Note: the PDK is modified. The flow below ran on IHP SG13G2 with a modified .lib file, in which the cells' delays, pin capacitances and power were randomly rescaled. The results are therefore not those of the original IHP SG13G2. The other PDK files (.lef, .gds, wire RC) are unchanged.

`src/rtl/pipe_hazard_ctrl_if.sv`:
```
// Hazard inputs and pipeline-register controls shared between the
// stall/flush controller and the pipeline datapath.
interface pipe_hazard_ctrl_if #(
  parameter int CNT_W = 16
);
  logic             IDEX_MemRead;
  logic [4:0]       IDEX_Rt;
  logic [4:0]       IFID_Rs;
  logic [4:0]       IFID_Rt;
  logic             Branch_Taken;
  logic             MDU_Start;
  logic             Ext_Hold;
  logic             PC_En;
  logic             IFID_En;
  logic             IFID_Flush;
  logic             IDEX_En;
  logic             IDEX_Flush;
  logic             EXMEM_En;
  logic             EXMEM_Flush;
  logic             MDU_Busy;
  logic [CNT_W-1:0] Stall_Cnt;

  modport master (
    output IDEX_MemRead, IDEX_Rt, IFID_Rs, IFID_Rt, Branch_Taken, MDU_Start, Ext_Hold,
    input  PC_En, IFID_En, IFID_Flush, IDEX_En, IDEX_Flush, EXMEM_En, EXMEM_Flush,
    input  MDU_Busy, Stall_Cnt
  );

  modport slave (
    input  IDEX_MemRead, IDEX_Rt, IFID_Rs, IFID_Rt, Branch_Taken, MDU_Start, Ext_Hold,
    output PC_En, IFID_En, IFID_Flush, IDEX_En, IDEX_Flush, EXMEM_En, EXMEM_Flush,
    output MDU_Busy, Stall_Cnt
  );
endinterface

```
`src/rtl/pipe_hazard_ctrl.sv`:
```
// Central stall/flush controller: fixed-priority resolution of memory holds,
// MDU occupancy, taken branches and load-use hazards, plus a stall counter.
module pipe_hazard_ctrl #(
  parameter int MDU_LAT = 4,
  parameter int CNT_W   = 16
) (
  input  logic Clk,
  input  logic Rst_N,
  pipe_hazard_ctrl_if.slave hz
);

  typedef enum logic {RUN, MDU_WAIT} state_t;

  state_t           state_reg, state_next;
  logic [3:0]       mdu_cnt_reg, mdu_cnt_next;
  logic             mdu_busy_reg, mdu_busy_next;
  logic [CNT_W-1:0] stall_cnt_reg;

  logic load_use;
  logic pc_en, ifid_en, ifid_flush, idex_en, idex_flush, exmem_en, exmem_flush;

  assign load_use = hz.IDEX_MemRead && (hz.IDEX_Rt != 5'd0) &&
                    ((hz.IDEX_Rt == hz.IFID_Rs) || (hz.IDEX_Rt == hz.IFID_Rt));

  always_comb begin
    pc_en         = 1'b1;
    ifid_en       = 1'b1;
    ifid_flush    = 1'b0;
    idex_en       = 1'b1;
    idex_flush    = 1'b0;
    exmem_en      = 1'b1;
    exmem_flush   = 1'b0;
    state_next    = state_reg;
    mdu_cnt_next  = mdu_cnt_reg;
    mdu_busy_next = mdu_busy_reg;

    if (hz.Ext_Hold) begin
      pc_en    = 1'b0;
      ifid_en  = 1'b0;
      idex_en  = 1'b0;
      exmem_en = 1'b0;
    end else if (state_reg == MDU_WAIT) begin
      // EX still holds the MDU op; feed bubbles into MEM until it retires
      pc_en        = 1'b0;
      ifid_en      = 1'b0;
      idex_en      = 1'b0;
      exmem_flush  = 1'b1;
      mdu_cnt_next = mdu_cnt_reg - 4'd1;
      if (mdu_cnt_reg == 4'd1) begin
        state_next    = RUN;
        mdu_busy_next = 1'b0;
      end
    end else if (hz.Branch_Taken) begin
      ifid_flush = 1'b1;
      idex_flush = 1'b1;
    end else if (hz.MDU_Start) begin
      pc_en         = 1'b0;
      ifid_en       = 1'b0;
      idex_en       = 1'b0;
      exmem_flush   = 1'b1;
      state_next    = MDU_WAIT;
      mdu_cnt_next  = 4'(MDU_LAT - 1);
      mdu_busy_next = 1'b1;
    end else if (load_use) begin
      pc_en      = 1'b0;
      ifid_en    = 1'b0;
      idex_flush = 1'b1;
    end
  end

  always_ff @(posedge Clk or negedge Rst_N) begin
    if (!Rst_N) begin
      state_reg     <= RUN;
      mdu_cnt_reg   <= 4'd0;
      mdu_busy_reg  <= 1'b0;
      stall_cnt_reg <= '0;
    end else begin
      state_reg    <= state_next;
      mdu_cnt_reg  <= mdu_cnt_next;
      mdu_busy_reg <= mdu_busy_next;
      if (!pc_en && (stall_cnt_reg != {CNT_W{1'b1}}))
        stall_cnt_reg <= stall_cnt_reg + 1'b1;
    end
  end

  // Controls are forced inactive while reset is asserted
  assign hz.PC_En       = pc_en       & Rst_N;
  assign hz.IFID_En     = ifid_en     & Rst_N;
  assign hz.IFID_Flush  = ifid_flush  & Rst_N;
  assign hz.IDEX_En     = idex_en     & Rst_N;
  assign hz.IDEX_Flush  = idex_flush  & Rst_N;
  assign hz.EXMEM_En    = exmem_en    & Rst_N;
  assign hz.EXMEM_Flush = exmem_flush & Rst_N;
  assign hz.MDU_Busy    = mdu_busy_reg;
  assign hz.Stall_Cnt   = stall_cnt_reg;

endmodule
```
`src/flat_wrapper.sv`:
```
// flat-port wrapper written by rule: the top's interface ports become plain ports
module pipe_hazard_ctrl_flat 
#(
  parameter int MDU_LAT = 4,
  parameter int CNT_W   = 16
)
  (Clk, Rst_N, hz_IDEX_MemRead, hz_IDEX_Rt, hz_IFID_Rs, hz_IFID_Rt, hz_Branch_Taken, hz_MDU_Start, hz_Ext_Hold, hz_PC_En, hz_IFID_En, hz_IFID_Flush, hz_IDEX_En, hz_IDEX_Flush, hz_EXMEM_En, hz_EXMEM_Flush, hz_MDU_Busy, hz_Stall_Cnt);
  pipe_hazard_ctrl_if #(.CNT_W(CNT_W)) hz_i ();
  input  logic Clk;
  input  logic Rst_N;
  input wire logic [$bits(hz_i.IDEX_MemRead)-1:0] hz_IDEX_MemRead;
  input wire logic [$bits(hz_i.IDEX_Rt)-1:0] hz_IDEX_Rt;
  input wire logic [$bits(hz_i.IFID_Rs)-1:0] hz_IFID_Rs;
  input wire logic [$bits(hz_i.IFID_Rt)-1:0] hz_IFID_Rt;
  input wire logic [$bits(hz_i.Branch_Taken)-1:0] hz_Branch_Taken;
  input wire logic [$bits(hz_i.MDU_Start)-1:0] hz_MDU_Start;
  input wire logic [$bits(hz_i.Ext_Hold)-1:0] hz_Ext_Hold;
  output wire logic [$bits(hz_i.PC_En)-1:0] hz_PC_En;
  output wire logic [$bits(hz_i.IFID_En)-1:0] hz_IFID_En;
  output wire logic [$bits(hz_i.IFID_Flush)-1:0] hz_IFID_Flush;
  output wire logic [$bits(hz_i.IDEX_En)-1:0] hz_IDEX_En;
  output wire logic [$bits(hz_i.IDEX_Flush)-1:0] hz_IDEX_Flush;
  output wire logic [$bits(hz_i.EXMEM_En)-1:0] hz_EXMEM_En;
  output wire logic [$bits(hz_i.EXMEM_Flush)-1:0] hz_EXMEM_Flush;
  output wire logic [$bits(hz_i.MDU_Busy)-1:0] hz_MDU_Busy;
  output wire logic [$bits(hz_i.Stall_Cnt)-1:0] hz_Stall_Cnt;
  assign hz_i.IDEX_MemRead = hz_IDEX_MemRead;
  assign hz_i.IDEX_Rt = hz_IDEX_Rt;
  assign hz_i.IFID_Rs = hz_IFID_Rs;
  assign hz_i.IFID_Rt = hz_IFID_Rt;
  assign hz_i.Branch_Taken = hz_Branch_Taken;
  assign hz_i.MDU_Start = hz_MDU_Start;
  assign hz_i.Ext_Hold = hz_Ext_Hold;
  assign hz_PC_En = hz_i.PC_En;
  assign hz_IFID_En = hz_i.IFID_En;
  assign hz_IFID_Flush = hz_i.IFID_Flush;
  assign hz_IDEX_En = hz_i.IDEX_En;
  assign hz_IDEX_Flush = hz_i.IDEX_Flush;
  assign hz_EXMEM_En = hz_i.EXMEM_En;
  assign hz_EXMEM_Flush = hz_i.EXMEM_Flush;
  assign hz_MDU_Busy = hz_i.MDU_Busy;
  assign hz_Stall_Cnt = hz_i.Stall_Cnt;
  pipe_hazard_ctrl #(.MDU_LAT(MDU_LAT), .CNT_W(CNT_W)) u_core (.Clk(Clk), .Rst_N(Rst_N), .hz(hz_i));
endmodule
```
`config.mk`:
```
export PLATFORM = ihp-sg13g2
export DESIGN_NAME = pipe_hazard_ctrl_flat
export DESIGN_NICKNAME = d
export VERILOG_FILES = /design/src/rtl/pipe_hazard_ctrl_if.sv /design/src/rtl/pipe_hazard_ctrl.sv /design/src/flat_wrapper.sv
export SDC_FILE = /design/constraint.sdc
export NUM_CORES = 1
export LEC_CHECK = 0
export BUFFER_PORTS_ARGS = -buffer_cell sg13g2_buf_1
export CORE_UTILIZATION = 55
export DETAILED_ROUTE_END_ITERATION = 10
export HOLD_SLACK_MARGIN = 0.15
export LIB_FILES = /design/modified/sg13g2_stdcell_typ_1p20V_25C.lib
export PLACE_DENSITY = 0.87
export RECOVER_POWER = 100
export SLEW_MARGIN = 10
export SYNTH_ARGS = -nofsm -noshare
export SYNTH_HDL_FRONTEND = slang
export SYNTH_SLANG_ARGS = --single-unit
```
`constraint.sdc`:
```
create_clock -name Clk -period 1.5 [get_ports Clk]
set_input_delay 0.15 -clock Clk [delete_from_list [all_inputs] [get_ports Clk]]
set_output_delay 0.15 -clock Clk [all_outputs]
set_load 0.02 [all_outputs]
```
`ihp-sg13g2_excerpts/config.mk`:
```
# Some lines of ihp-sg13g2/config.mk
# The design's config.mk overrides what is set with ?=.
export DONT_USE_CELLS += \
sg13g2_lgcp_1 \
sg13g2_sighold \
sg13g2_slgcp_1 \
sg13g2_dfrbp_2
export IO_PLACER_V ?= Metal2
export IO_PLACER_H ?= Metal3
export MIN_ROUTING_LAYER    ?= Metal2
export MAX_ROUTING_LAYER    ?= Metal5
```
`ihp-sg13g2_excerpts/tech.lef`:
```
# Some lines of ihp-sg13g2/lef/sg13g2_tech.lef
LAYER Metal1
  TYPE ROUTING ;
  DIRECTION HORIZONTAL ;
  PITCH 0.42 ;
  WIDTH 0.16 ;
END Metal1
LAYER Metal2
  TYPE ROUTING ;
  DIRECTION VERTICAL ;
  PITCH 0.48 ;
  WIDTH 0.20 ;
END Metal2
LAYER Metal3
  TYPE ROUTING ;
  DIRECTION HORIZONTAL ;
  PITCH 0.42 ;
  WIDTH 0.20 ;
END Metal3
LAYER Metal4
  TYPE ROUTING ;
  DIRECTION VERTICAL ;
  PITCH 0.48 ;
  WIDTH 0.20 ;
END Metal4
LAYER Metal5
  TYPE ROUTING ;
  DIRECTION HORIZONTAL ;
  PITCH 0.42 ;
  WIDTH 0.20 ;
END Metal5
# Some lines of ihp-sg13g2/lef/sg13g2_stdcell.lef
SITE CoreSite
  CLASS CORE ;
  SIZE 0.48 BY 3.78 ;
END CoreSite
```
`ihp-sg13g2_excerpts/setRC.tcl`:
```
# Some lines of ihp-sg13g2/setRC.tcl
# Resistance in kohm and capacitance in pF, per um of wire. Final timing uses extracted values instead.
set_layer_rc -layer Metal2 -resistance 2.53519E-03 -capacitance 1.69121E-04
set_layer_rc -layer Metal3 -resistance 1.54329E-03 -capacitance 1.82832E-04
set_layer_rc -layer Metal4 -resistance 6.31424E-04 -capacitance 1.66454E-04
set_layer_rc -layer Metal5 -resistance 6.84051E-04 -capacitance 8.57431E-05
set_wire_rc -signal -resistance 2.07259E-03 -capacitance 1.73072E-04
set_wire_rc -clock -resistance 2.48603E-03 -capacitance 1.44812E-04
```
`ihp-sg13g2_excerpts/modified/cells.lib`:
```
/* modified .lib (not the original values) */
/* Excerpt of the modified library that the flow read. It holds, for a selection of cell families,
   the type with the most total area after synthesis of run 1. Some cells of the worst setup path
   after synthesis of run 1 are included. Delay tables are given for some arcs of that path, cut to
   the rows and columns near its slews and loads. Of an arc's conditions, only those that set its
   delay on the path are kept. Further tables are examples, with their first few index points only.
   Other cells, attributes and tables are omitted. */
/* /design/modified/sg13g2_stdcell_typ_1p20V_25C.lib (modified) */
library (sg13g2_stdcell_typ_1p20V_25C) {
  delay_model : table_lookup;
  capacitive_load_unit (1,pf);
  leakage_power_unit : "1pW";
  time_unit : "1ns";
  voltage_unit : "1V";
  input_threshold_pct_fall : 50;
  input_threshold_pct_rise : 50;
  nom_voltage : 1.2;
  output_threshold_pct_fall : 50;
  output_threshold_pct_rise : 50;
  slew_lower_threshold_pct_fall : 20;
  slew_lower_threshold_pct_rise : 20;
  slew_upper_threshold_pct_fall : 80;
  slew_upper_threshold_pct_rise : 80;
  power_lut_template (POWER_7x7ds1) {
    variable_1 : input_transition_time;
    variable_2 : total_output_net_capacitance;
  }
  lu_table_template (TIMING_DELAY_7x7ds1) {
    variable_1 : input_net_transition;
    variable_2 : total_output_net_capacitance;
  }
  power_lut_template (passive_POWER_7x1ds1) {
    variable_1 : input_transition_time;
  }
  cell (sg13g2_a21oi_1) {
    area : 9.072;
    cell_leakage_power : 109.898;
    pin (Y) {
      direction : "output";
      function : "!((A1*A2)+B1)";
      max_capacitance : 0.3;
      timing () {
        related_pin : "A1";
        timing_sense : negative_unate;
        timing_type : combinational;
        cell_rise (TIMING_DELAY_7x7ds1) {
          index_1 ("0.0186, 0.0966");
          index_2 ("0.001, 0.0234");
          values ( \
            "0.0342444, 0.130453", \
            "0.0530329, 0.154148" \
          );
        }
      }
    }
    pin (A1) {
      direction : "input";
      capacitance : 0.00213988;
    }
    pin (A2) {
      direction : "input";
      capacitance : 0.00216514;
    }
    pin (B1) {
      direction : "input";
      capacitance : 0.00204359;
    }
  }
  cell (sg13g2_and2_1) {
    area : 9.072;
    cell_leakage_power : 111.464;
    pin (X) {
      direction : "output";
      function : "(A*B)";
      max_capacitance : 0.3;
    }
    pin (A) {
      direction : "input";
      capacitance : 0.00226288;
    }
    pin (B) {
      direction : "input";
      capacitance : 0.00225715;
    }
  }
  cell (sg13g2_and3_1) {
    area : 12.7008;
    pin (X) {
      direction : "output";
      function : "(A*B*C)";
      max_capacitance : 0.3;
      timing () {
        related_pin : "B";
        timing_sense : positive_unate;
        timing_type : combinational;
        cell_rise (TIMING_DELAY_7x7ds1) {
          index_1 ("0.0186, 0.0966, 0.174");
          index_2 ("0.001, 0.0234, 0.039");
          values ( \
            "0.0773017, 0.136166, 0.170568", \
            "0.101229, 0.160656, 0.195087", \
            "0.118994, 0.179719, 0.214227" \
          );
        }
      }
      timing () {
        related_pin : "C";
        timing_sense : positive_unate;
        timing_type : combinational;
        cell_rise (TIMING_DELAY_7x7ds1) {
          index_1 ("0.0186, 0.0966");
          index_2 ("0.001, 0.0234");
          values ( \
            "0.0803135, 0.139093", \
            "0.10296, 0.162249" \
          );
        }
      }
    }
    pin (A) {
      direction : "input";
      capacitance : 0.00225679;
    }
    pin (B) {
      direction : "input";
      capacitance : 0.00223782;
    }
    pin (C) {
      direction : "input";
      capacitance : 0.00224501;
    }
  }
  cell (sg13g2_buf_2) {
    area : 9.072;
    cell_leakage_power : 168.837;
    pin (X) {
      direction : "output";
      function : "A";
      max_capacitance : 0.6;
    }
    pin (A) {
      direction : "input";
      capacitance : 0.00264545;
    }
  }
  cell (sg13g2_buf_8) {
    area : 23.5872;
    pin (X) {
      direction : "output";
      function : "A";
      max_capacitance : 2.4;
      timing () {
        related_pin : "A";
        timing_sense : positive_unate;
        timing_type : combinational;
        cell_rise (TIMING_DELAY_7x7ds1) {
          index_1 ("0.0186, 0.0966");
          index_2 ("0.001, 0.1872");
          values ( \
            "0.0307287, 0.0707911", \
            "0.0515232, 0.0922323" \
          );
        }
      }
    }
    pin (A) {
      direction : "input";
      capacitance : 0.00865144;
    }
  }
  cell (sg13g2_dfrbpq_1) {
    area : 48.9888;
    cell_leakage_power : 265.468;
    pin (Q) {
      direction : "output";
      function : "IQ";
      max_capacitance : 0.3;
      timing () {
        related_pin : "CLK";
        timing_sense : non_unate;
        timing_type : rising_edge;
        cell_rise (TIMING_DELAY_7x7ds1) {
          index_1 ("0.0186, 0.0966");
          index_2 ("0.0234, 0.039");
          values ( \
            "0.155089, 0.18541", \
            "0.181791, 0.212194" \
          );
        }
      }
    }
    pin (CLK) {
      direction : "input";
      capacitance : 0.00252041;
      internal_power () {
        rise_power (passive_POWER_7x1ds1) {
          index_1 ("0.0186, 0.0966");
          values ( \
            "0.0219831, 0.0212144" \
          );
        }
      }
    }
    pin (D) {
      direction : "input";
      capacitance : 0.00129185;
    }
    pin (RESET_B) {
      direction : "input";
      capacitance : 0.00462886;
    }
    ff (IQ,IQN) {
      clear : "RESET_B'";
      clocked_on : "CLK";
      next_state : "D";
    }
  }
  cell (sg13g2_inv_1) {
    area : 5.4432;
    cell_leakage_power : 62.3732;
    pin (Y) {
      direction : "output";
      function : "!(A)";
      max_capacitance : 0.3;
      timing () {
        related_pin : "A";
        timing_sense : negative_unate;
        timing_type : combinational;
        cell_rise (TIMING_DELAY_7x7ds1) {
          index_1 ("0.0186, 0.0966");
          index_2 ("0.001, 0.0234");
          values ( \
            "0.0164518, 0.0679175", \
            "0.0318667, 0.101903" \
          );
        }
      }
    }
    pin (A) {
      direction : "input";
      capacitance : 0.0028101;
    }
  }
  cell (sg13g2_mux2_1) {
    area : 18.144;
    cell_leakage_power : 184.754;
    pin (X) {
      direction : "output";
      function : "(!S*A0)+(S*A1)";
      max_capacitance : 0.3;
      timing () {
        related_pin : "S";
        timing_sense : negative_unate;
        timing_type : combinational;
        when : "(A0 * !A1)";
        cell_rise (TIMING_DELAY_7x7ds1) {
          index_1 ("0.0186, 0.0966");
          index_2 ("0.001, 0.0234");
          values ( \
            "0.10285, 0.164476", \
            "0.132488, 0.194206" \
          );
        }
      }
    }
    pin (A0) {
      direction : "input";
      capacitance : 0.00241908;
    }
    pin (A1) {
      direction : "input";
      capacitance : 0.00250961;
    }
    pin (S) {
      direction : "input";
      capacitance : 0.00439377;
    }
  }
  cell (sg13g2_nand4_1) {
    area : 10.8864;
    cell_leakage_power : 63.1845;
    pin (Y) {
      direction : "output";
      function : "!(A*B*C*D)";
      max_capacitance : 0.3;
      timing () {
        related_pin : "D";
        timing_sense : negative_unate;
        timing_type : combinational;
        cell_fall (TIMING_DELAY_7x7ds1) {
          index_1 ("0.0186, 0.0966");
          index_2 ("0.001, 0.0234");
          values ( \
            "0.0464555, 0.146098", \
            "0.0609246, 0.162392" \
          );
        }
      }
    }
    pin (A) {
      direction : "input";
      capacitance : 0.00269877;
    }
    pin (B) {
      direction : "input";
      capacitance : 0.00282972;
    }
    pin (C) {
      direction : "input";
      capacitance : 0.00284733;
    }
    pin (D) {
      direction : "input";
      capacitance : 0.00281938;
    }
  }
  cell (sg13g2_nor2_1) {
    area : 7.2576;
    cell_leakage_power : 85.4112;
    pin (Y) {
      direction : "output";
      function : "!(A+B)";
      max_capacitance : 0.3;
      timing () {
        related_pin : "A";
        timing_sense : negative_unate;
        timing_type : combinational;
        cell_rise (TIMING_DELAY_7x7ds1) {
          index_1 ("0.0186, 0.0966, 0.174");
          index_2 ("0.001, 0.0234");
          values ( \
            "0.0268467, 0.110667", \
            "0.0419908, 0.130586", \
            "0.0502195, 0.147965" \
          );
        }
      }
    }
    pin (A) {
      direction : "input";
      capacitance : 0.0031319;
    }
    pin (B) {
      direction : "input";
      capacitance : 0.00300663;
    }
  }
  cell (sg13g2_o21ai_1) {
    area : 9.072;
    cell_leakage_power : 116.509;
    pin (Y) {
      direction : "output";
      function : "!((A1+A2)*B1)";
      max_capacitance : 0.3;
      timing () {
        related_pin : "A1";
        timing_sense : negative_unate;
        timing_type : combinational;
        cell_rise (TIMING_DELAY_7x7ds1) {
          index_1 ("0.0186, 0.0966, 0.174");
          index_2 ("0.001, 0.0234");
          values ( \
            "0.0715204, 0.239281", \
            "0.102023, 0.273954", \
            "0.121856, 0.303629" \
          );
        }
      }
      internal_power () {
        related_pin : "B1";
        rise_power (POWER_7x7ds1) {
          index_1 ("0.0186, 0.0966");
          index_2 ("0.001, 0.0234, 0.039");
          values ( \
            "0.00253743, 0.0033069, 0.00329548", \
            "0.00230764, 0.00295326, 0.00301165" \
          );
        }
      }
    }
    pin (A1) {
      direction : "input";
      capacitance : 0.00286582;
    }
    pin (A2) {
      direction : "input";
      capacitance : 0.00283951;
    }
    pin (B1) {
      direction : "input";
      capacitance : 0.00272819;
    }
  }
  cell (sg13g2_or2_1) {
    area : 9.072;
    cell_leakage_power : 97.6607;
    pin (X) {
      direction : "output";
      function : "(A+B)";
      max_capacitance : 0.3;
      timing () {
        related_pin : "A";
        timing_sense : positive_unate;
        timing_type : combinational;
        cell_rise (TIMING_DELAY_7x7ds1) {
          index_1 ("0.0186, 0.0966, 0.174");
          index_2 ("0.001, 0.0234");
          values ( \
            "0.0360747, 0.0782982", \
            "0.0598595, 0.102418", \
            "0.0751981, 0.118313" \
          );
        }
      }
    }
    pin (A) {
      direction : "input";
      capacitance : 0.00219719;
    }
    pin (B) {
      direction : "input";
      capacitance : 0.00204444;
    }
  }
  cell (sg13g2_xnor2_1) {
    area : 14.5152;
    cell_leakage_power : 132.442;
    pin (Y) {
      direction : "output";
      function : "!(A^B)";
      max_capacitance : 0.3;
      timing () {
        related_pin : "A";
        timing_sense : non_unate;
        timing_type : combinational;
        cell_rise (TIMING_DELAY_7x7ds1) {
          index_1 ("0.0186, 0.0966, 0.174");
          index_2 ("0.001, 0.0234, 0.039");
          values ( \
            "0.0500444, 0.171502, 0.254239", \
            "0.0753828, 0.201096, 0.284169", \
            "0.0911234, 0.226658, 0.310448" \
          );
        }
      }
      internal_power () {
        related_pin : "B";
        rise_power (POWER_7x7ds1) {
          index_1 ("0.0186, 0.0966");
          index_2 ("0.001, 0.0234, 0.039");
          values ( \
            "0.0164661, 0.0163977, 0.0160241", \
            "0.0157682, 0.0160945, 0.0160152" \
          );
        }
      }
    }
    pin (A) {
      direction : "input";
      capacitance : 0.00579044;
    }
    pin (B) {
      direction : "input";
      capacitance : 0.00524096;
    }
  }
}
```
(results with the modified .lib)
; ---- Yosys cells after proc, flatten, opt, wreduce, memory -nomap -nowiden
; Cells that the tools add are included.
[word_totals]
ff_bits = 22
inputBits = 21
output_inout_bits = 24
elab_cells = 59
[classes]
add_sub_neg = 2
n_eq_ne = 6
muxes = 31
n_bitwise = 7
n_reduce_logical = 9
[ops]
columns = operator, count
row1 = 1-bit 2-to-1 mux, 28
row2 = 16-bit by 1-bit adder with 16-bit output (second input constant), 1
row3 = 16-bit != test (second input constant), 1
row4 = 4-bit 2-to-1 mux, 3
row5 = 5-bit equality test, 2
row6 = 1-bit AND, 6
row7 = 5-bit nonzero test, 1
row8 = 4-bit by 1-bit equality test with 1-bit output (second input constant), 1
row9 = 4-bit AND reduction, 1
row10 = 4-bit by 1-bit subtractor with 4-bit output (second input constant), 1
row11 = 1-bit logical AND, 3
row12 = 3-bit AND reduction, 1
row13 = 2-bit by 1-bit != test with 1-bit output (second input constant), 1
row14 = 2-bit != test (second input constant), 1
row15 = 2-bit nonzero test, 1
row16 = 1-bit zero test, 1
row17 = 1-bit logical OR, 1
row18 = 1-bit inverter, 1

; ---- Logic depth before layout (Yosys ltp)
; Gate-level depths: netlist of run 1.
[depth]
word_depth = 10
mapped_depth = 8
ltp_nobuf = 6

; ---- Least setup slack after synthesis of run 1
; No wires, ideal clock.
[synth_timing]
path_type = reg-to-reg
start = reg u_core.stall_cnt_reg[2] (netlist: u_core.hz.Stall_Cnt[2])
end = reg u_core.stall_cnt_reg[13] (netlist: u_core.hz.Stall_Cnt[13])
setup_time_ns = 0.082
t_arrival_ns = 0.810
t_required_ns = 1.418
slack_ns = 0.608
path_stages_with_launch = 8
path_buffers = 1
period_less_slack_ns = 0.892
path_cell_list = dfrbpq_1 -> and4_1 -> and2_2 -> and3_1 -> buf_8 -> and3_1 -> nand4_1 -> mux2_1
[synth_between]
elab_chain_len = 2
word_cells_on_any_way = 3
cone_classes = add/sub: 1 / eq/ne: 1 / reduce/logical: 1
[synth_lines]
columns = item, line
row1 = start: declaration, pipe_hazard_ctrl.sv:17  ; logic [CNT_W-1:0] stall_cnt_reg;
row2 = start signal: assignment, pipe_hazard_ctrl.sv:82  ; stall_cnt_reg <= stall_cnt_reg + 1'b1;
row3 = "parallel branches: the longest is 2 deep, another holds 16-bit by 1-bit adder with 16-bit output", --
; Several ways; the timed one is not identified.
; A chain may end at the register's enable or synchronous reset.

; ---- Worst setup path in the final report of run 1
[layout_timing]
start = reg u_core.stall_cnt_reg[2] (netlist: u_core.hz.Stall_Cnt[2])
end = reg u_core.stall_cnt_reg[6] (netlist: u_core.hz.Stall_Cnt[6])
; The elaborated chain is that of the path after synthesis.

; ---- Use of the excerpt's cells after synthesis of run 1
[synth_cells_by_type]
columns = cell_type, count, total_area_um2
row1 = dfrbpq_1, 22, 1077.8
row2 = xnor2_1, 13, 188.7
row3 = o21ai_1, 12, 108.9
row4 = nand4_1, 8, 87.1
row5 = and2_1, 6, 54.4
row6 = nor2_1, 7, 50.8
row7 = a21oi_1, 4, 36.3
row8 = mux2_1, 2, 36.3
row9 = inv_1, 6, 32.7
row10 = buf_2, 3, 27.2
row11 = and3_1, 2, 25.4
row12 = buf_8, 1, 23.6
row13 = or2_1, 2, 18.1
row14 = other types (11), 43, 446.3
row15 = all cells, 131, 2213.5

; ---- Slew, load and delay along the worst setup path after synthesis of run 1
; No wires, ideal clock.
[synth_launch]
path_type = reg-to-reg
launch_clk_at_ns = 0.0000
[synth_arcs]
columns = cell_type, arc, edges, input_slew_ns, load_cap_pF, arc_delay_ns, out_arrival_ns
row1 = dfrbpq_1, CLK->Q, rise->rise, 0.0000, 0.0308, 0.1631, 0.1631
row2 = and4_1, C->X, rise->rise, 0.0930, 0.0052, 0.1392, 0.3024
row3 = and2_2, B->X, rise->rise, 0.0376, 0.0082, 0.0833, 0.3856
row4 = and3_1, C->X, rise->rise, 0.0293, 0.0088, 0.1039, 0.4896
row5 = buf_8, A->X, rise->rise, 0.0431, 0.0192, 0.0412, 0.5308
row6 = and3_1, B->X, rise->rise, 0.0134, 0.0088, 0.0961, 0.6269
row7 = nand4_1, D->Y, rise->fall, 0.0430, 0.0044, 0.0660, 0.6929
row8 = mux2_1, S->X, fall->rise, 0.0541, 0.0013, 0.1171, 0.8100
[synth_path_end]
t_arrival_ns = 0.8100
t_required_ns = 1.4179
slack_ns = 0.6079

(results with the modified .lib)
==> metrics.yaml, run 1 <==
status: "completed"
grt_pass1_wl_um: 6990
drtAntennaViolNets: 0
fin_skew_ps: 5.63
drcViolationCount: 0
overflow: 0
drv_slew: 0
fin_ws_ps: 505
grt_max_degree: 9
cts-resized-gates: 0
clk_pin_slew_ps: 40
drive_gt1_share_pct: 4.37
die-width_um: 98.4
worst_path_max_delay_cell: "and3_1"
cp-end-kind: "flop"
relSlewSlack_pct: 89.4
yosys.area.top_type: "dfrbpq_1"
synth_area_leaders: "dfrbpq_1 (49%), xnor2_1 (8.5%), xor2_1 (6.6%)"
globalplace.congestion: 0.608
placed_area_mm2: 0.00252
track_usage_pct: 6.74
area_delta_synth_final_pct: 16.6
crit_chain: "and4_1, and2_2, and3_1, nand4_1, buf_1, nand4_1, xnor2_1"
min_period_ps: 995
dp.cells: 176
cts_buffer_depth: 2
clock_latency_ps: 100
tns_ps: 0
synth_warnings: 1
ctsHoldBuffers: 0
yosys_register_bits: 22
hold_viol: 0
fmax_mhz: 1000
num_vias: 1108
worst_ep_required_time_ps: 1510
total_power_mw: 2.86
port_buffers: 44
hpwl_um: 3510
dieArea_mm2: 0.00969
antenna_found_initial: 0
worstMarginPinSlew_ps: 266
path_class: "flop to flop"
fill_cells: 193
n_tap_cell: 0
cellPowerDensity_mw_per_mm2: 1110
core-area_mm2: 0.00380
metal4_length_um: 199
maxCapViolCount: 0
start_util_pct: 58.2
fin_cells: 183
cts-root-buf: "buf_2"
path_max_fanout: 8
dr_wl_metal3_um: 1960
worst-path-buf-inv: 1
wire_per_inst_um: 22.9
io_pins: 45
dr.max_layer_used: "Metal4"
start_kind: "flop"
first_pass_iters: 4
crit_top_cell: "nand4_1"
largest_reg_flops: 16
drtIter0Drc: 116
seqCellArea_mm2: 0.00108
max-vdd-ir-drop_v: 0.00673
diodes: 0
cpPeakStageDelay_ps: 160
multiInputGateArea_mm2: 0.00105
worstHoldPathType: "input pin to flop"
syn-cell-area_mm2: 0.00221
rows: 16
finalCritPeriodShare_pct: 66.4
cts_setup_buffers: 0
pre_cts_ws_ps: 424
wl_metal2_um: 2030
worstPathArrival_ps: 1000
drv_fanout: 0
cts_max_level: 2
crit_family: "simple AND/OR/NAND/NOR gates"
first_global_vias: 1187
synth_cell_types: 24
cts_made_buffers: 5
syn_nets: 152
wirelength_um: 4180
cts_tree: "built"
leakagePower_nw: 52.3
viasPerCell: 6.05
fin_area_mm2: 0.00258
synth_cells: 131
syn-mean-instance-area_um2: 16.9
synth_top_area_share_pct: 48.7
setup_violations: 0
ys_seq_area_share_pct: 48.7
die_h_um: 98.4
rsz0062_at_grt: "no"
cts.sinks: 22
finalNetCount: 204
-- kinds of logic after synthesis --
group | Yosys count | share of synthesized area (%)
muxes | 2 | 1.64
DFF | 22 | 48.7
buffers and inverters | 11 | 4.10
and+or+nand+nor | 56 | 23.4
xor gates and xnor gates | 23 | 15.1
AOI/OAI and AO/OA | 17 | 7.05
-- metrics by stage --
| step | util (%) | hold WS [ps] |
|---|---|---|
| 2_1_floorplan | - | 203 |
| 3_3_place_gp | 66.2 | 183 |
| 3_5_place_dp | 66.2 | 190 |
| 4_1_cts | 67.9 | 192 |
| 5_1_grt | 67.9 | 191 |
| 6_report | 67.9 | 195 |
-- worst min-delay path, delay by kind of cell --
kind | cells | cell delay (ps)
compound gates | 1 | 40
simple gates | 1 | 20
buf+inv | 1 | 50
-- layout by cell type (no fill, tap or decap) --
cell type and count:
nor2_1 7, xnor2_1 13, o21ai_1 12, xor2_1 10, nand2b_1 5, mux2_1 2
or2_1 2, nand4_1 8, nor2b_1 2, buf_2 7, dfrbpq_1 22, a21oi_1 4
or4_1 1, a22oi_1 1, nor3_1 4, buf_1 50, and4_1 2, inv_1 6
and3_1 2, and2_2 1, and2_1 6, nand3_1 7, nand2_1 9
-- layer usage --
metal | vias up | track usage (%)
Metal1 | 567 | -
Metal2 | 503 | 16.4
Metal3 | 38 | 10.9
Metal4 | 0 | 0.415
Metal5 | - | 0
-- cell type report --
type                       count  area share, %
clock buffer                   7           2.46
multi-input combinational     98           40.5
inverter                       6           1.26
timing repair buffer          50           14.1
sequential                    22           41.7
-- path summary, 6_finish.rpt --
| kind | from | endpoint | slack [ps] | cells after the start |
|---|---|---|---|---|
| setup reg to reg | u_core.hz.Stall_Cnt[2] | u_core.hz.Stall_Cnt[6] | 500 | 7 |
| min in group asynchronous | Rst_N | u_core.state_reg | 270 | 2 |
| hold / removal | hz_Ext_Hold | u_core.state_reg | 200 | 3 |
| max in group asynchronous | Rst_N | u_core.hz.Stall_Cnt[8] | 1090 | 3 |
| setup / recovery | u_core.hz.Stall_Cnt[2] | u_core.hz.Stall_Cnt[6] | 500 | 7 |
| hold reg to reg | u_core.hz.MDU_Busy | u_core.hz.MDU_Busy | 200 | 2 |
-- cell usage after synthesis --
master	count
and3_1	2
and2_2	1
xnor2_1	13
xor2_1	10
nor2_1	7
a22oi_1	1
mux2_1	2
a21oi_1	4
o21ai_1	12
nand4_1	8
nor3_1	4
or4_1	1
dfrbpq_1	22
buf_2	3
nand2b_1	5
buf_8	1
and4_1	2
buf_1	1
and2_1	6
nand2_1	9
or2_1	2
inv_1	6
nor2b_1	2
nand3_1	7
-- power breakdown --
part	switching, mW	internal [mW]
combinational	0.217	0.278
clock	0.113	0.170
sequential	0.0910	1.99
Note: power is estimated with default switching activity, not from simulation.
==> run 2, diff against run 1 <==
CORE_UTILIZATION = 51   (was 55)
PLACE_DENSITY = 0.82   (was 0.87)
clock period = 1 ns   (was 1.5 ns; I/O delays follow)
(results with the modified .lib)
==> run 2 against run 1 <==
Effect of this change:
- register-to-register slack got worse by 420 ps
- count of clock-buffer cells in the layout unchanged
- core utilization decreased by 5.6 points
- highest routed layer unchanged
==> metrics.yaml, run 2 (synthesis results as in run 1) <==
drtIter0Drc: 68
drv_slew: 0
min_period_ps: 911
globalplace.congestion: 0.573
rrSetupSlack_ps: 90
cellPowerDensity_mw_per_mm2: 1640
clk_pin_slew_ps: 40
max-vdd-ir-drop_v: 0.0205
tns_ps: 0
io_pins: 45
n_tap_cell: 0
hold_viol: 0
drcViolationCount: 0
maxCapViolCount: 0
wirelength_um: 4050
rsz0062_at_grt: "no"
cts.sinks: 22
die-width_um: 101
path_class: "flop to flop"
cts_tree: "built"
worstPathArrival_ps: 920
rows: 17
grt_pass1_wl_um: 6850
viasPerCell: 5.80
dieArea_mm2: 0.0102
multiInputGateArea_mm2: 0.00105
cts_max_level: 2
hpwl_um: 3420
cts_made_buffers: 5
fin_cells: 186
area_delta_synth_final_pct: 18.0
largest_reg_flops: 16
seqCellArea_mm2: 0.00108
port_buffers: 44
drive_gt1_share_pct: 4.30
diodes: 0
total_power_mw: 4.29
antenna_found_initial: 0
start_kind: "flop"
overflow: 0
core-area_mm2: 0.00419
die_h_um: 101
relSlewSlack_pct: 95.0
grt_max_degree: 9
leakagePower_nw: 64.2
cts_setup_buffers: 0
status: "completed"
fin_skew_ps: 5.54
finalNetCount: 207
track_usage_pct: 5.93
worstHoldPathType: "input pin to asynchronous set/reset pin"
first_pass_iters: 4
first_global_vias: 1105
wire_per_inst_um: 21.8
layout_commonest_cell: "buf_1"
clock_latency_ps: 100
fmax_mhz: 1100
drtAntennaViolNets: 0
cp-end-kind: "flop"
drv_fanout: 0
start_util_pct: 52.8
fin_util_pct: 62.3
path_max_fanout: 7
finalCritPeriodShare_pct: 91.1
setup_violations: 0
cts_buffer_depth: 2
worst_ep_required_time_ps: 1010
fill_cells: 218
dp.cells: 178
cts-root-buf: "buf_2"
final_cell_mix: "buf_1 (52), dfrbpq_1 (22), xnor2_1 (13)"
ctsHoldBuffers: 1
num_vias: 1078
cts-resized-gates: 0
worstMarginPinSlew_ps: 126
-- run 2: worst paths after layout --
check	start	endpoint	cells past startpoint
worst max-delay path	u_core.hz.Stall_Cnt[2]	u_core.hz.Stall_Cnt[13]	6
worst min-delay path	Rst_N	u_core.hz.Stall_Cnt[15]	1
worst max register to register	u_core.hz.Stall_Cnt[2]	u_core.hz.Stall_Cnt[13]	6
worst min register to register	u_core.hz.MDU_Busy	u_core.hz.MDU_Busy	2
max in group asynchronous	Rst_N	u_core.hz.Stall_Cnt[7]	3
min in group Clk	u_core.hz.MDU_Busy	u_core.hz.MDU_Busy	2
-- run 2: metrics by stage --
step                setup slack [ps]  hold slack, ps  area, um2
floorplan                        108             168       2210
CTS                             92.2             158       2610
finish                          88.8             156       2610
global route                    15.6             157       2610
global placement                96.8             181       2530
detailed placement              73.9             183       2530
-- run 2: final cells by class --
class / count / share of cell area, %
clock buffer: 7 / 2.43
inverter: 6 / 1.25
multi-input combinational: 98 / 40.0
sequential: 22 / 41.2
timing repair buffer: 53 / 15.1
-- run 2: worst max-delay path: stages, from the launching register on --
cell	delay, ps
dfrbpq_1	150
and4_1	130
and2_2	90
and3_1	150
and3_1	130
nand4_1	70
mux2_1	120
-- run 2: power by group --
| group | internal [mW] | switching [mW] |
|---|---|---|
| logic | 0.425 | 0.336 |
| registers | 2.98 | 0.130 |
| clock network | 0.255 | 0.168 |
-- run 2: per-layer routing --
layer | vias to the layer above | track usage [%] | wire [um]
Metal1 | 568 | - | -
Metal2 | 482 | 16.3 | 2230
Metal3 | 28 | 8.54 | 1730
Metal4 | 0 | 0 | 96
Metal5 | - | 0 | 0
==> run 3, diff against run 2 <==
BUFFER_PORTS_ARGS = not set   (was -buffer_cell sg13g2_buf_1)
CORE_AREA = 18 18 81 84   (was not set)
CORE_UTILIZATION = not set   (was 51)
DIE_AREA = 0 0 99 102   (was not set)
DONT_BUFFER_PORTS = 1   (was not set)
PLACE_DENSITY = 0.76   (was 0.82)
(results with the modified .lib)
==> run 3 against run 2 <==
Effect of this change:
- count of clock-buffer cells in the layout is the same
- die area down 0.77%
- sequential share of layout area grew 4.7 points
- final cell count down 20%
- sequential power is essentially flat
- hold slack better by 53 ps
- clock skew about the same
- combinational power decreased by 16%
- via count down 15%
- core utilization decreased by 3.7 points
- first-iteration DRC count shrank 47%
- design area down 10%
- largest cell class unchanged
- largest power group unchanged
- highest routed layer unchanged
==> metrics.yaml, run 3 (synthesis results as in run 1) <==
start_util_pct: 55.2
drtAntennaViolNets: 0
hpwl_um: 2990
rows: 17
worstPathArrival_ps: 910
wirelength_um: 3830
grt_pass1_wl_um: 5970
cts.sinks: 22
finalCritPeriodShare_pct: 89.3
viasPerCell: 6.22
max-vdd-ir-drop_v: 0.0145
setup_violations: 0
worst-path-buf-inv: 0
drtIter0Drc: 36
path_max_fanout: 7
fill_cells: 212
core-area_mm2: 0.00401
largest_reg_flops: 16
start_kind: "flop"
drv_fanout: 0
cpPeakStageDelay_ps: 150
globalplace.congestion: 0.560
cts_max_level: 2
fmax_mhz: 1120
fin_util_pct: 58.6
hold_viol: 0
cp-end-kind: "flop"
fin_skew_ps: 5.85
wire_per_inst_um: 25.9
worstHoldPathType: "input pin to flop"
io_pins: 45
drv_slew: 0
clk_pin_slew_ps: 40
layout_commonest_cell: "dfrbpq_1"
port_buffers: 0
area_delta_synth_final_pct: 6.07
cts_tree: "built"
die_h_um: 102
cts_made_buffers: 5
relSlewSlack_pct: 91.9
clock_latency_ps: 100
worst_ep_required_time_ps: 1020
overflow: 0
cts_setup_buffers: 0
first_global_vias: 934
total_power_mw: 4.19
leakagePower_nw: 64.5
num_vias: 921
crit_family: "simple AND/OR/NAND/NOR gates"
first_pass_iters: 4
drcViolationCount: 0
die-width_um: 99
crit_top_cell: "and3_1"
worst_path_max_delay_cell: "and3_1"
diodes: 0
maxCapViolCount: 0
tns_ps: 0
dieArea_mm2: 0.0101
track_usage_pct: 5.43
final_cell_mix: "dfrbpq_1 (22), xnor2_1 (13), o21ai_1 (12), buf_1 (12), xor2_1 (10)"
grt_max_degree: 23
path_class: "flop to flop"
rsz0062_at_grt: "no"
finalNetCount: 169
min_period_ps: 893
crit_chain: "and4_1, and2_2, and3_1, and3_1, nand4_1, mux2_1"
status: "completed"
cts_buffer_depth: 2
antenna_found_initial: 0
drive_gt1_share_pct: 6.08
cts-root-buf: "buf_2"
cellPowerDensity_mw_per_mm2: 1780
n_tap_cell: 0
worstMarginPinSlew_ps: 203
-- run 3: area by class of cell --
class	count	area (um2)	share of cell area, %
Multi-Input combinational cell	98	1050	44.5
Clock buffer	7	63.5	2.70
Inverter	6	32.7	1.39
Timing Repair Buffer	15	129	5.49
Sequential cell	22	1080	45.9
-- run 3: what timing repair did --
item	4_1_cts	5_1_grt
hold buffers	2	0
resized for setup	0	0
hold endpoints to repair	27	0
-- run 3: final timing paths --
path                                        startpoint                       to  slack [ps]  cells after the start
worst min register to register   u_core.mdu_cnt_reg[2]    u_core.mdu_cnt_reg[2]         230                      2
worst min-delay path                       hz_Ext_Hold   u_core.hz.Stall_Cnt[0]         210                      5
worst max register to register  u_core.hz.Stall_Cnt[3]  u_core.hz.Stall_Cnt[13]         110                      6
worst max-delay path            u_core.hz.Stall_Cnt[3]  u_core.hz.Stall_Cnt[13]         110                      6
min in group asynchronous                        Rst_N   u_core.hz.Stall_Cnt[6]         380                      2
max in group asynchronous                        Rst_N  u_core.hz.Stall_Cnt[14]         470                      3
-- run 3: power breakdown --
| group | switching (mW) | internal [mW] | total [mW] |
|---|---|---|---|
| Sequential | 0.140 | 2.98 | 3.12 |
| Combinational | 0.278 | 0.364 | 0.643 |
| Clock | 0.169 | 0.255 | 0.424 |
| Total | 0.588 | 3.60 | 4.19 |
-- run 3: metal layers --
layer / wire (um) / up-vias / GRT usage, %
Metal4: 94 / 0 / 0
Metal3: 1700 / 18 / 8.58
Metal1: - / 496 / -
Metal5: 0 / - / 0
Metal2: 2040 / 407 / 13.6
-- run 3: through the flow --
stage	setup WS, ps	hold WS [ps]	instances	cell area [um2]
CTS	101	212	145	2330
floorplan	108	168	131	2210
detailed placement	116	178	136	2230
finish	107	210	148	2350
global route	42.2	228	148	2350
global placement	131	178	136	2230
-- run 3: tightest hold or removal path, stage by stage --
cell	delay, ps
nor2b_1	10
o21ai_1	40
buf_2	60
nand2_1	30
xnor2_1	50
